### src/rtl/mem_bus_arb_pkg.sv
// mem_bus_arb_pkg: shared types and constants for the memory bus arbiter
package mem_bus_arb_pkg;
  typedef enum logic {IDLE, BUSY} state_t;
  localparam int ADDR_W = 32;
  localparam int DATA_W = 32;
  localparam int MASK_W = 4;
  localparam logic [DATA_W-1:0] BUS_TIMEOUT_DATA = 32'hDEADBEEF;
endpackage

### src/rtl/rr_arbiter_pick.sv
// rr_arbiter_pick: round-robin pick of the first requester after last_i, wrapping
// Ports: req_i request vector, last_i previous owner, grant_o one-hot pick (0 if none), idx_o pick index
module rr_arbiter_pick #(
  parameter int N = 2,
  parameter int IW = $clog2(N)
) (
  input  logic [N-1:0]  req_i,
  input  logic [IW-1:0] last_i,
  output logic [N-1:0]  grant_o,
  output logic [IW-1:0] idx_o
);
  // Lowest requester above last wins; if none, lowest at or below last.
  always_comb begin
    idx_o = '0;
    for (int j = N - 1; j >= 0; j--)
      if (req_i[j] && j <= int'(last_i)) idx_o = IW'(j);
    for (int j = N - 1; j >= 0; j--)
      if (req_i[j] && j > int'(last_i)) idx_o = IW'(j);
    grant_o = (|req_i) ? (N'(1) << idx_o) : '0;
  end
endmodule

### src/rtl/mem_bus_arbiter.sv
// mem_bus_arbiter: round-robin sharing of one memory bus among NUM_MASTERS requesters
// Master side: m_sel_i/m_addr_i/m_we_i/m_wr_mask_i/m_data_i in, m_ack_o one-hot and m_data_o broadcast out.
// Slave side: registered s_sel_o/s_addr_o/s_we_o/s_wr_mask_o/s_data_o, s_ack_i/s_data_i back.
// Status: grant_o one-hot owner, timeout_o abort pulse.
// Optional MEM_BUS_ARB_TIMEOUT_EN aborts a BUSY transaction after TIMEOUT_CYCLES cycles.
module mem_bus_arbiter
  import mem_bus_arb_pkg::*;
#(
  parameter int NUM_MASTERS = 2,
  parameter int TIMEOUT_CYCLES = 1024
) (
  input  logic                               clk,
  input  logic                               reset_i,
  input  logic [NUM_MASTERS-1:0]             m_sel_i,
  input  logic [NUM_MASTERS-1:0][ADDR_W-1:0] m_addr_i,
  input  logic [NUM_MASTERS-1:0]             m_we_i,
  input  logic [NUM_MASTERS-1:0][MASK_W-1:0] m_wr_mask_i,
  input  logic [NUM_MASTERS-1:0][DATA_W-1:0] m_data_i,
  output logic [DATA_W-1:0]                  m_data_o,
  output logic [NUM_MASTERS-1:0]             m_ack_o,
  output logic                               s_sel_o,
  output logic [ADDR_W-1:0]                  s_addr_o,
  output logic                               s_we_o,
  output logic [MASK_W-1:0]                  s_wr_mask_o,
  output logic [DATA_W-1:0]                  s_data_o,
  input  logic [DATA_W-1:0]                  s_data_i,
  input  logic                               s_ack_i,
  output logic [NUM_MASTERS-1:0]             grant_o,
  output logic                               timeout_o
);
  localparam int IW = $clog2(NUM_MASTERS);
  state_t                   r_state, w_next;
  logic [IW-1:0]            r_last, r_idx, w_idx;
  logic [NUM_MASTERS-1:0]   r_grant, w_grant;
  logic                     r_sel, r_we;
  logic [ADDR_W-1:0]        r_addr;
  logic [DATA_W-1:0]        r_data;
  logic [MASK_W-1:0]        r_mask;
  logic                     w_busy, w_to, w_done;
  rr_arbiter_pick #(.N(NUM_MASTERS)) u_pick (
    .req_i(m_sel_i),
    .last_i(r_last),
    .grant_o(w_grant),
    .idx_o(w_idx)
  );
  assign w_busy = r_state == BUSY;
`ifdef MEM_BUS_ARB_TIMEOUT_EN
  localparam int CW = $clog2(TIMEOUT_CYCLES) + 1;
  logic [CW-1:0] r_cnt;
  // Held at zero outside BUSY so the first BUSY cycle counts as 0.
  always_ff @(posedge clk)
    r_cnt <= (reset_i || !w_busy) ? '0 : r_cnt + 1'b1;
  // A coincident slave ack takes precedence over the abort.
  assign w_to = w_busy && !s_ack_i && r_cnt == CW'(TIMEOUT_CYCLES - 1);
`else
  assign w_to = 1'b0;
`endif
  assign w_done = w_busy && (s_ack_i || w_to);
  always_comb begin
    w_next = w_busy ? (w_done ? IDLE : BUSY) : ((|m_sel_i) ? BUSY : IDLE);
  end
  always_ff @(posedge clk) begin
    if (reset_i) begin
      r_state <= IDLE;
      r_sel   <= 1'b0;
      r_we    <= 1'b0;
      r_addr  <= '0;
      r_data  <= '0;
      r_mask  <= '1;
      r_grant <= '0;
      r_idx   <= '0;
      r_last  <= IW'(NUM_MASTERS - 1);
    end else begin
      r_state <= w_next;
      if (!w_busy && (|m_sel_i)) begin
        r_sel   <= 1'b1;
        r_we    <= m_we_i[w_idx];
        r_addr  <= m_addr_i[w_idx];
        r_data  <= m_data_i[w_idx];
        r_mask  <= m_wr_mask_i[w_idx];
        r_grant <= w_grant;
        r_idx   <= w_idx;
      end else if (w_done) begin
        r_sel   <= 1'b0;
        r_we    <= 1'b0;
        r_grant <= '0;
        r_last  <= r_idx;
      end
    end
  end
  assign s_sel_o     = r_sel;
  assign s_we_o      = r_we;
  assign s_addr_o    = r_addr;
  assign s_data_o    = r_data;
  assign s_wr_mask_o = r_mask;
  assign grant_o     = r_grant;
  assign m_ack_o     = w_done ? r_grant : '0;
  assign m_data_o    = w_to ? BUS_TIMEOUT_DATA : s_data_i;
  assign timeout_o   = w_to;
endmodule

### config.mk
export PLATFORM = asap7
export DESIGN_NAME = mem_bus_arbiter
export DESIGN_NICKNAME = d
export VERILOG_FILES = /design/src/rtl/mem_bus_arb_pkg.sv /design/src/rtl/rr_arbiter_pick.sv /design/src/rtl/mem_bus_arbiter.sv
export SDC_FILE = /design/constraint.sdc
export NUM_CORES = 1
export LEC_CHECK = 0
export BUFFER_PORTS_ARGS = -buffer_cell BUFx2_ASAP7_75t_R
export CAP_MARGIN = 15
export CORE_AREA = 1 1 16.2 16.4
export CORNER = TC
export DETAILED_ROUTE_END_ITERATION = 7
export DIE_AREA = 0 0 17.2 17.4
export GPL_TIMING_DRIVEN = 0
export SLEW_MARGIN = 20
export SYNTH_ARGS = -nofsm -noshare
export SYNTH_HDL_FRONTEND = slang
export SYNTH_SLANG_ARGS = --single-unit
### constraint.sdc
# times in ps, capacitances in fF
create_clock -name clk -period 480 [get_ports clk]
set_input_delay 72 -clock clk [delete_from_list [all_inputs] [get_ports clk]]
set_output_delay 72 -clock clk [all_outputs]
set_load 1 [all_outputs]
* Word level (Yosys, flattened, before mapping) *
Cells that the tools add are included.

word-level totals
  register bits = 75
  output and inout bits = 107
  bits of input ports = 175
  logic and storage cells = 43

operators by class
  reductions and logical operators = 8
  muxes and demuxes = 21
  shift-type cells = 1
  magnitude comparators = 3
  bitwise gates (word level) = 1

operators by type and width
  kind                 count
  $mux 32              4
  $mux 1               11
  $mux 2               4
  $mux 4               2
  $logic_and 1x1->1    4
  $lt 1x2->1 const B   1
  $reduce_and 2->1     1
  $reduce_bool 2->1    1
  $reduce_or 2->1      1
  $shl 1x1->2 const A  1
  $gt 1x1->1 const A   1
  $le 1x1->1 const A   1
  $logic_not 1->1      1
  $not 1->1            1

* Longest topological paths before layout *
Gate-level depths: netlist of run 1.

  word-level depth = 8
  depth in mapped cells = 5
  gate-level depth less buffers = 4

* Cells and area by module *
A second synthesis of run 1 with hierarchy kept.

unflattened totals
  cell total of the unflattened synthesis = 533
  area, all modules = 60.813 µm²

modules (own cells, without submodules)
  module           cells each  instances  area an instance (µm²)
  mem_bus_arbiter  529         1          60.463
  rr_arbiter_pick  4           1          0.350

* Worst setup path before layout of run 1 *
OpenSTA, ideal clock, no wires.

  kind = input -> register
  start = input port m_sel_i[1]
  end = register r_addr[8] (netlist: s_addr_o[8])
  cell stages on the path = 5
  data arrival time = 234.5 ps
  buffers on the path = 2
  path slack = 240.2 ps
  data required time = 474.8 ps
  path through = BUFx6f AOI211x1 BUFx6f AO222x2 AND2x4

on the way
  longest elaborated chain between the ends = 6
  elaborated cells between the ends (all ways) = 9
  those cells by class = mux (5); reduce/logical (4)

RTL lines
  item                                         RTL line               text
  from (decl)                                  mem_bus_arbiter.sv:14  input logic [NUM_MASTERS-1:0] m_sel_i,
  $logic_and 1x1->1                            rr_arbiter_pick.sv:16  if (req_i[j] && j <= int'(last_i)) idx_o = IW'(j);
  $mux 1 (2 in series)                         rr_arbiter_pick.sv:16
  $mux 1                                       rr_arbiter_pick.sv:18  if (req_i[j] && j > int'(last_i)) idx_o = IW'(j);
  $mux 32 (implied by the code) (2 in series)  mem_bus_arbiter.sv:78  r_addr <= m_addr_i[w_idx];
  to (signal assigned)                         mem_bus_arbiter.sv:78
  to (decl)                                    mem_bus_arbiter.sv:36  logic [ADDR_W-1:0] r_addr;

Parallel ways exist; a longest one is shown, timed or not. The select of a mux whose other input is x is not followed.
A chain may end at the register's enable or synchronous reset.

* Final worst setup path of run 1 *
  start = register r_state
  end = output port m_ack_o[0]

on the way
  longest elaborated chain between the ends = 2

RTL lines
  item                    RTL line               text
  from (decl)             mem_bus_arbiter.sv:32  state_t r_state, w_next;
  from (signal assigned)  mem_bus_arbiter.sv:74  r_state <= w_next;
  $logic_and 1x1->1       mem_bus_arbiter.sv:58  assign w_done = w_busy && (s_ack_i || w_to);
  $mux 2                  mem_bus_arbiter.sv:97  assign m_ack_o = w_done ? r_grant : '0;
  to (decl)               mem_bus_arbiter.sv:20  output logic [NUM_MASTERS-1:0] m_ack_o,

No other way between the ends.

==> results of run 1 <==
how the worst min path moves through the flow:
| stage | slack [ps] | end | startpoint |
|---|---|---|---|
| 2_1_floorplan | 69 | s_we_o | s_we_o |
| 3_3_place_gp | 68 | s_we_o | s_we_o |
| 3_5_place_dp | 68 | s_we_o | s_we_o |
| 4_1_cts | 27 | s_wr_mask_o[3] | m_wr_mask_i[3] |
| 5_1_grt | 26 | s_wr_mask_o[3] | m_wr_mask_i[3] |
| 6_report | 30 | s_wr_mask_o[3] | m_wr_mask_i[3] |
sequential cells by signal, summed over array words and instances (netlist names):
signal,flops
s_wr_mask_o,4
r_state,1
r_idx,1
s_data_o,32
s_sel_o,1
s_addr_o,32
s_we_o,1
r_last,1
grant_o,2
power by group through the flow:
stage,clock network (mW),logic (mW),registers [mW]
5_1_grt,0.129,0.155,0.210
2_1_floorplan,0,0.0970,0.217
3_5_place_dp,0,0.148,0.217
6_report,0.121,0.147,0.210
3_3_place_gp,0,0.149,0.217
4_1_cts,0.124,0.149,0.210
through the flow:
stage,hold slack (ps),instance area [um^2],cells,utilization [%]
2_1_floorplan,69.2,56.4,419,-
3_3_place_gp,67.5,77.7,778,33.9
3_5_place_dp,67.9,77.7,778,33.9
4_1_cts,26.7,79.3,792,34.6
5_1_grt,25.6,79.3,792,34.6
6_report,29.7,79.3,792,34.6
area by class of cell:
class | instances | area (um^2)
tap | 112 | 3.27
clock inverter | 1 | 0.0729
tie | 1 | 0.0437
fill | 1130 | 150
sequential | 75 | 21.9
timing repair buffer | 247 | 18.0
buffer | 68 | 5.39
clock buffer | 13 | 1.52
inverter | 76 | 3.32
multi-input combinational | 199 | 25.8
cells in the mapped netlist (all sizes together) (2+ instances only):
library cell / instances / area (um^2)
OAI21: 3 / 0.350
OA211: 22 / 2.57
AOI21: 2 / 0.233
INV: 76 / 3.32
BUF: 68 / 5.39
AO222: 46 / 8.05
AND2: 47 / 6.79
AO221: 3 / 0.437
DFFHQN: 75 / 21.9
AO21: 23 / 2.01
OA21: 40 / 4.08
AND3: 6 / 0.525
NAND2: 2 / 0.175
metal layers:
metal,up-vias,global-route usage (%),wire [um]
M7,-,0,0
M6,0,0,0
M5,2,3.78,152
M4,164,3.68,217
M3,426,10.9,645
M2,2427,14.4,655
M1,1945,-,-
cells by family (layout without fill, tap and decap cells):
group,count (synthesis),count (layout)
AO/OA/AOI/OAI,141,141
AND/OR/NAND/NOR,58,58
other,1,1
flip-flops,75,75
buffers and inverters,144,405
worst min-delay path, delay by kind of cell:
family / cells / cell delay, ps
compound gates: 2 / 21
buf+inv: 1 / 16
layout by cell type (no fill, tap or decap), drive strengths merged, types with 2 or more instances in the layout:
cell and instances:
AO221 3, OA211 22, AOI21 2, NAND2 2
BUF 328, OAI21 3, DFFHQN 75, OA21 40
INV 77, AND2 47, AO222 46, AO21 23
AND3 6
==> results.toml, run 1 <==
[synth]
synth_xor_area_share_pct = 0
synth_comb_area_leader = "compound AO/OA/AOI/OAI gates"
syn_area_per_cell_um2 = 0.135
ys.flop_type = "DFFHQNx1"
synth_nets = 594
synthAdderAreaFrac_pct = 0
yosysSeqAreaShare_pct = 38.8
synthCells = 419
yosys.area_share.simple_pct = 13.8
synth_seq_cells = 75
ys_warn_count = 1
netlist_area_um2 = 56.4
async_flop_share_pct = 0
synth_compound_area_share_pct = 31.9
ys_types = 21

[pwr]
p_total_uw = 477
power_density_mw_per_mm2 = 6020
switching_share_pct = 26.7
irDropWorstVdd_uv = 1210
p_leak_nw = 72.6
pwr-share-comb_pct = 30.8
seq_power_share_pct = 43.9
p_int_uw = 350
clock_power_share_pct = 25.2
p_sw_uw = 128

[placement]
io_buffers = 247
gp_congestion = 0.531
place_ws_ps = 199
hpwl_um = 1330

[timing]
max_slew_margin_pct = 66.1
rsz0062_at_grt = "no"
tightest_slew_ps = 108
skew_ps = 4.72
setup_viol = 0
slew_violations = 0
final.setup.worst_slack_ps = 179
finalSetupTns_ps = 0
post-route-period-util_pct = 62.7
period_minus_slack_ps = 301
final-hold-violation-count = 0
fmax_mhz = 3320

[clocking]
cts_resized = 0
cts_setup_buffers = 0
clkSlewWorstSetupHoldPaths_ps = 24
cts_buffers = 9
cts_max_path_buffers = 2
cts_tree = "done"
clkSinkCount = 75
htreeDepth = 3
clockRootBuffer = "BUFx4"
insertion_delay_ps = 63
cts_hold_buf = 0

[floorplanning]
num_rows = 56
fp.dieW_um = 17.2
die_y_um = 17.4
core_um2 = 229
initial_utilization_pct = 24.6
boundaryPins = 282
dieArea_um2 = 299

[worst_setup_path]
r2r-start = "r_state"
r2r_end = "s_data_o[13]"
crit_slowest_cell = "DFFHQNx1"
worstPathCellList = "INVx1 -> AND3x1 -> BUFx2"
crit_family = "flip-flops"
cp-start-kind = "register"
crit_type = "reg -> out"
reg2reg_depth = 5
worst-endpoint-arrival_ps = 229
critPathCaptureType = "output port"
ff2ff_setup_slack_ps = 208
crit_path_end = "m_ack_o[0]"
crit_buf_inv = 2
path_depth = 3
worstSetupStartpoint = "r_state"
path_max_fanout = 5
worstPathRequired_ps = 408
crit_path_max_incr_delay_ps = 72

[drt]
initialDrtViolationCount = 75
vias = 4964
route.detailed.drc = 0
first_pass_iters = 4
wirelength_um = 1670
vias_per_cell = 6.27
avgRoutedWirePerCell_um = 2.11
postRouteAntennaNets = 0

[grt]
track_usage_pct = 6.58
grt_pass1_vias = 4799
grt_first_pass_wirelength_um = 2460
grt_max_degree = 12
gr-total-overflow = 0

[job]
cap_violations = 0

[layout]
final_nets = 852
antenna_cells = 0
area_delta_synth_final_pct = 40.5
layout-drive-gt1-share_pct = 71.3

[worst_hold_path]
min_path_cells = 3
hold_class = "in -> reg"

[outcome]
status = "finished clean"
No activity file was read; power rests on OpenSTA's default activity.
==> run 2: changes to the inputs <==
Clock period 480 ps to 280 ps, I/O delays scaled along.
==> run 2 against run 1 <==
Core utilization is 0.32 points higher. Critical path depth stayed put. Clock power is 71% higher. Final area is 0.94% higher. Register-to-register slack worse by 180 ps. Critical endpoint unchanged.
==> results.toml, run 2 (same netlist as run 1, synthesis figures left out) <==
[outcome]
status = "finished clean"

[layout]
final_nets = 861
final_cell_mix = "BUFx2, INVx1, DFFHQNx1, AO222x2, AND2x4"
fin_area_um2 = 80.0
antenna_cells = 0
fin_util_pct = 34.9
stdcell_count = 801
area_delta_synth_final_pct = 41.8
layout-drive-gt1-share_pct = 71.8
layout_commonest_cell = "BUFx2"

[pwr]
p_int_uw = 602
switching_share_pct = 26.7
clock_power_share_pct = 25.2
p_total_uw = 822
p_leak_nw = 73.4
irDropWorstVdd_uv = 2080
p_sw_uw = 220
pwr-share-comb_pct = 31.1
seq_power_share_pct = 43.7
power_density_mw_per_mm2 = 10300

[clocking]
cts_buffers = 9
clockRootBuffer = "BUFx4"
cts_max_path_buffers = 2
cts_tree = "done"
clkSlewWorstSetupHoldPaths_ps = 25
htreeDepth = 3
insertion_delay_ps = 63
clkSinkCount = 75

[drt]
postRouteAntennaNets = 0
route.detailed.drc = 0
vias = 4975
wirelength_um = 1680
initialDrtViolationCount = 82
vias_per_cell = 6.21
first_pass_iters = 4
avgRoutedWirePerCell_um = 2.09

[job]
cap_violations = 0

[timing]
post-route-period-util_pct = 92.2
finalSetupTns_ps = 0
rsz0062_at_grt = "no"
tightest_slew_ps = 68.8
fmax_mhz = 3880
skew_ps = 4.73
slew_violations = 0
setup_viol = 0
finalHoldWorstSlack_ps = 16.8
final-hold-violation-count = 0
final.setup.worst_slack_ps = 21.9
period_minus_slack_ps = 258
max_slew_margin_pct = 78.5

[placement]
io_buffers = 247
gp_congestion = 0.531
place_ws_ps = 5.79
place_area_um2 = 77.7
dp_cells = 778
hpwl_um = 1330

[worst_hold_path]
hold_class = "in -> reg"

[floorplanning]
dieArea_um2 = 299
core_um2 = 229
fp.dieW_um = 17.2
boundaryPins = 282
die_y_um = 17.4
num_rows = 56
initial_utilization_pct = 24.6

[worst_setup_path]
crit_buf_inv = 2
path_max_fanout = 5
cp-start-kind = "register"
critPathCaptureType = "output port"
crit_family = "flip-flops"
worstPathCellList = "INVx2 -> AND3x1 -> BUFx2"
worst-endpoint-arrival_ps = 216
worstPathRequired_ps = 238
crit_slowest_cell = "DFFHQNx1"
crit_type = "reg -> out"
crit_path_max_incr_delay_ps = 74

[grt]
grt_pass1_vias = 4832
track_usage_pct = 6.59
gr-total-overflow = 0
grt_first_pass_wirelength_um = 2470
grt_max_degree = 12
-- run 2: path summary, 6_finish.rpt --
check / to / depth (start not counted) / start / slack [ps]
setup reg to reg: s_data_o[2] / 4 / r_state / 31
hold reg to reg: s_we_o / 2 / s_we_o / 68
hold / removal: s_data_o[31] / 3 / m_data_i[31] / 17
setup / recovery: m_ack_o[0] / 3 / r_state / 22
-- run 2: worst register-to-register path, stage by stage (launching register included) --
cell and delay [ps]:
DFFHQNx1 74, OA211x2 63, BUFx2 39, AO222x2 48, AND2x4 19
-- run 2: timing repair --
action	4_1_cts	5_1_grt
endpoints found under the hold margin	5	2
hold buffers	6	2
setup buffers	0	1
endpoints found under the setup margin	0	49
resized for setup	0	1
-- run 2: power groups by stage --
| stage | combinational (mW) | clock [mW] | sequential [mW] |
|---|---|---|---|
| 2_1_floorplan | 0.166 | 0 | 0.371 |
| 3_3_place_gp | 0.255 | 0 | 0.372 |
| 3_5_place_dp | 0.254 | 0 | 0.372 |
| 4_1_cts | 0.257 | 0.212 | 0.360 |
| 5_1_grt | 0.269 | 0.220 | 0.361 |
| 6_report | 0.256 | 0.207 | 0.359 |
-- run 2: cell type report --
type	count	area, um^2
inverters	76	3.34
well taps	112	3.27
multi-input cells	199	25.8
tie cells	1	0.0437
clock inverters	1	0.0729
clock buffers	13	1.52
repair buffers	256	18.7
flip-flops and latches	75	21.9
fillers	1125	149
plain buffers	68	5.39
-- run 2: routing by layer --
layer / wire, um / global-route usage [%] / share of wire (%)
M6: 0 / 0 / 0
M3: 651 / 11.0 / 39
M2: 653 / 14.5 / 39
M7: 0 / 0 / 0
M5: 155 / 3.78 / 9.2
M4: 216 / 3.62 / 13
==> run 3: changes to the inputs <==
Settings changed: BUFFER_PORTS_ARGS -buffer_cell BUFx2_ASAP7_75t_R to -buffer_cell BUFx4_ASAP7_75t_R, CORE_AREA 1 1 16.2 16.4 to 1 1 12.3 12.5, DIE_AREA 0 0 17.2 17.4 to 0 0 13.3 13.5, PLACE_DENSITY set to 0.82.
==> run 3 against run 2 <==
Clock skew shrank 0.72 ps. Sequential share of layout area shrank 2.0 points. Power grew 11%. Final area grew 7.9%. Core utilization grew 33 points. Global-route usage grew 4.1 points.
==> results.toml, run 3 (same netlist as run 1, synthesis figures left out) <==
[drt]
route.m3.wl_um = 686
first_pass_iters = 4
postRouteAntennaNets = 0
vias = 4959
wirelength_um = 1570
initialDrtViolationCount = 104
vias_per_cell = 6.48
route.detailed.drc = 0
route.m4.wl_um = 215
m2Wirelength_um = 534
avgRoutedWirePerCell_um = 2.05

[clocking]
cts_buffers = 9
cts_resized = 0
cts_setup_buffers = 0
cts_max_path_buffers = 2
htreeDepth = 3
insertion_delay_ps = 63
clkSinkCount = 75
clockRootBuffer = "BUFx4"
cts_tree = "done"
clkSlewWorstSetupHoldPaths_ps = 24
cts_hold_buf = 0

[timing]
final-hold-violation-count = 0
setup_viol = 0
rsz0062_at_grt = "no"
period_minus_slack_ps = 270
tightest_slew_ps = 106
finalSetupTns_ps = 0
skew_ps = 4.01
fmax_mhz = 3710
finalHoldWorstSlack_ps = 7.74
max_slew_margin_pct = 67.0
post-route-period-util_pct = 96.4
slew_violations = 0
final.setup.worst_slack_ps = 10.2

[floorplanning]
initial_utilization_pct = 44.3
num_rows = 42
die_y_um = 13.5
fp.dieW_um = 13.3
dieArea_um2 = 180
boundaryPins = 282
core_um2 = 127

[worst_setup_path]
crit_type = "reg -> out"
path_max_fanout = 5
cp-start-kind = "register"
worstSetupStartpoint = "r_state"
critPathCaptureType = "output port"
r2r-start = "r_state"
worst-endpoint-arrival_ps = 228
worstPathRequired_ps = 238

[grt]
grt_first_pass_wirelength_um = 2480
grt_max_degree = 13
gr-total-overflow = 0
grt_pass1_vias = 5212
track_usage_pct = 10.7

[layout]
layout_commonest_cell = "BUFx4"
antenna_cells = 0
final_cell_mix = "BUFx4, INVx1, DFFHQNx1, BUFx2"
area_delta_synth_final_pct = 53.0
seq_area_um2 = 21.9
fin_util_pct = 67.8
layout-drive-gt1-share_pct = 71.4
fin_area_um2 = 86.3
stdcell_count = 765
fill_cells = 619
final_nets = 852
multiInputGateArea_um2 = 25.8

[worst_hold_path]
hold_class = "in -> reg"
holdCritStartpoint = "m_wr_mask_i[0]"

[pwr]
p_total_uw = 916
irDropWorstVdd_uv = 6170
p_leak_nw = 87.9
power_density_mw_per_mm2 = 10600

[placement]
io_buffers = 247
place_ws_ps = 18.1
dp_cells = 750
hpwl_um = 1290
place_area_um2 = 84.1
gp_congestion = 0.537

[job]
cap_violations = 0

[outcome]
status = "finished clean"
-- run 3: changes by cell type in the layout (fill, tap and decap cells not counted), sizes merged --
cell  previous run  this run
BUF            337       329
-- run 3: routing by layer --
metal  up-vias  part of all wire [%]  track usage (%)
M1        1946                     -                -
M2        2442                    34             21.1
M3         424                    44             20.2
M4         147                    14             5.91
M5           0                   8.6             5.67
M6           0                     0                0
M7           -                     0                0
-- run 3: report_power, final --
group	total [mW]	switching, mW	internal, mW
clock network	0.264	0.110	0.154
logic	0.292	0.103	0.189
registers	0.359	0.00848	0.351
total	0.916	0.221	0.694
-- run 3: worst paths after layout --
check | end | cells after the start | slack, ps
worst min-delay path | s_wr_mask_o[0] | 2 | 8
worst max-delay path | m_ack_o[1] | 3 | 10
worst min register to register | s_we_o | 2 | 70
worst max register to register | s_data_o[19] | 5 | 14
-- run 3: area by class of cell --
class / instances / share of cell area [%]
multi-input cells: 199 / 29.9
tie cells: 1 / 0.0507
well taps: 84 / 2.84
inverters: 76 / 3.85
clock inverters: 1 / 0.0845
plain buffers: 68 / 6.25
flip-flops and latches: 75 / 25.3
repair buffers: 247 / 29.2
clock buffers: 14 / 2.52
-- run 3: critical path, stage by stage, from the launching register on --
cell and delay, ps:
DFFHQNx1 72, INVx1 35, AND3x1 32, BUFx4 25
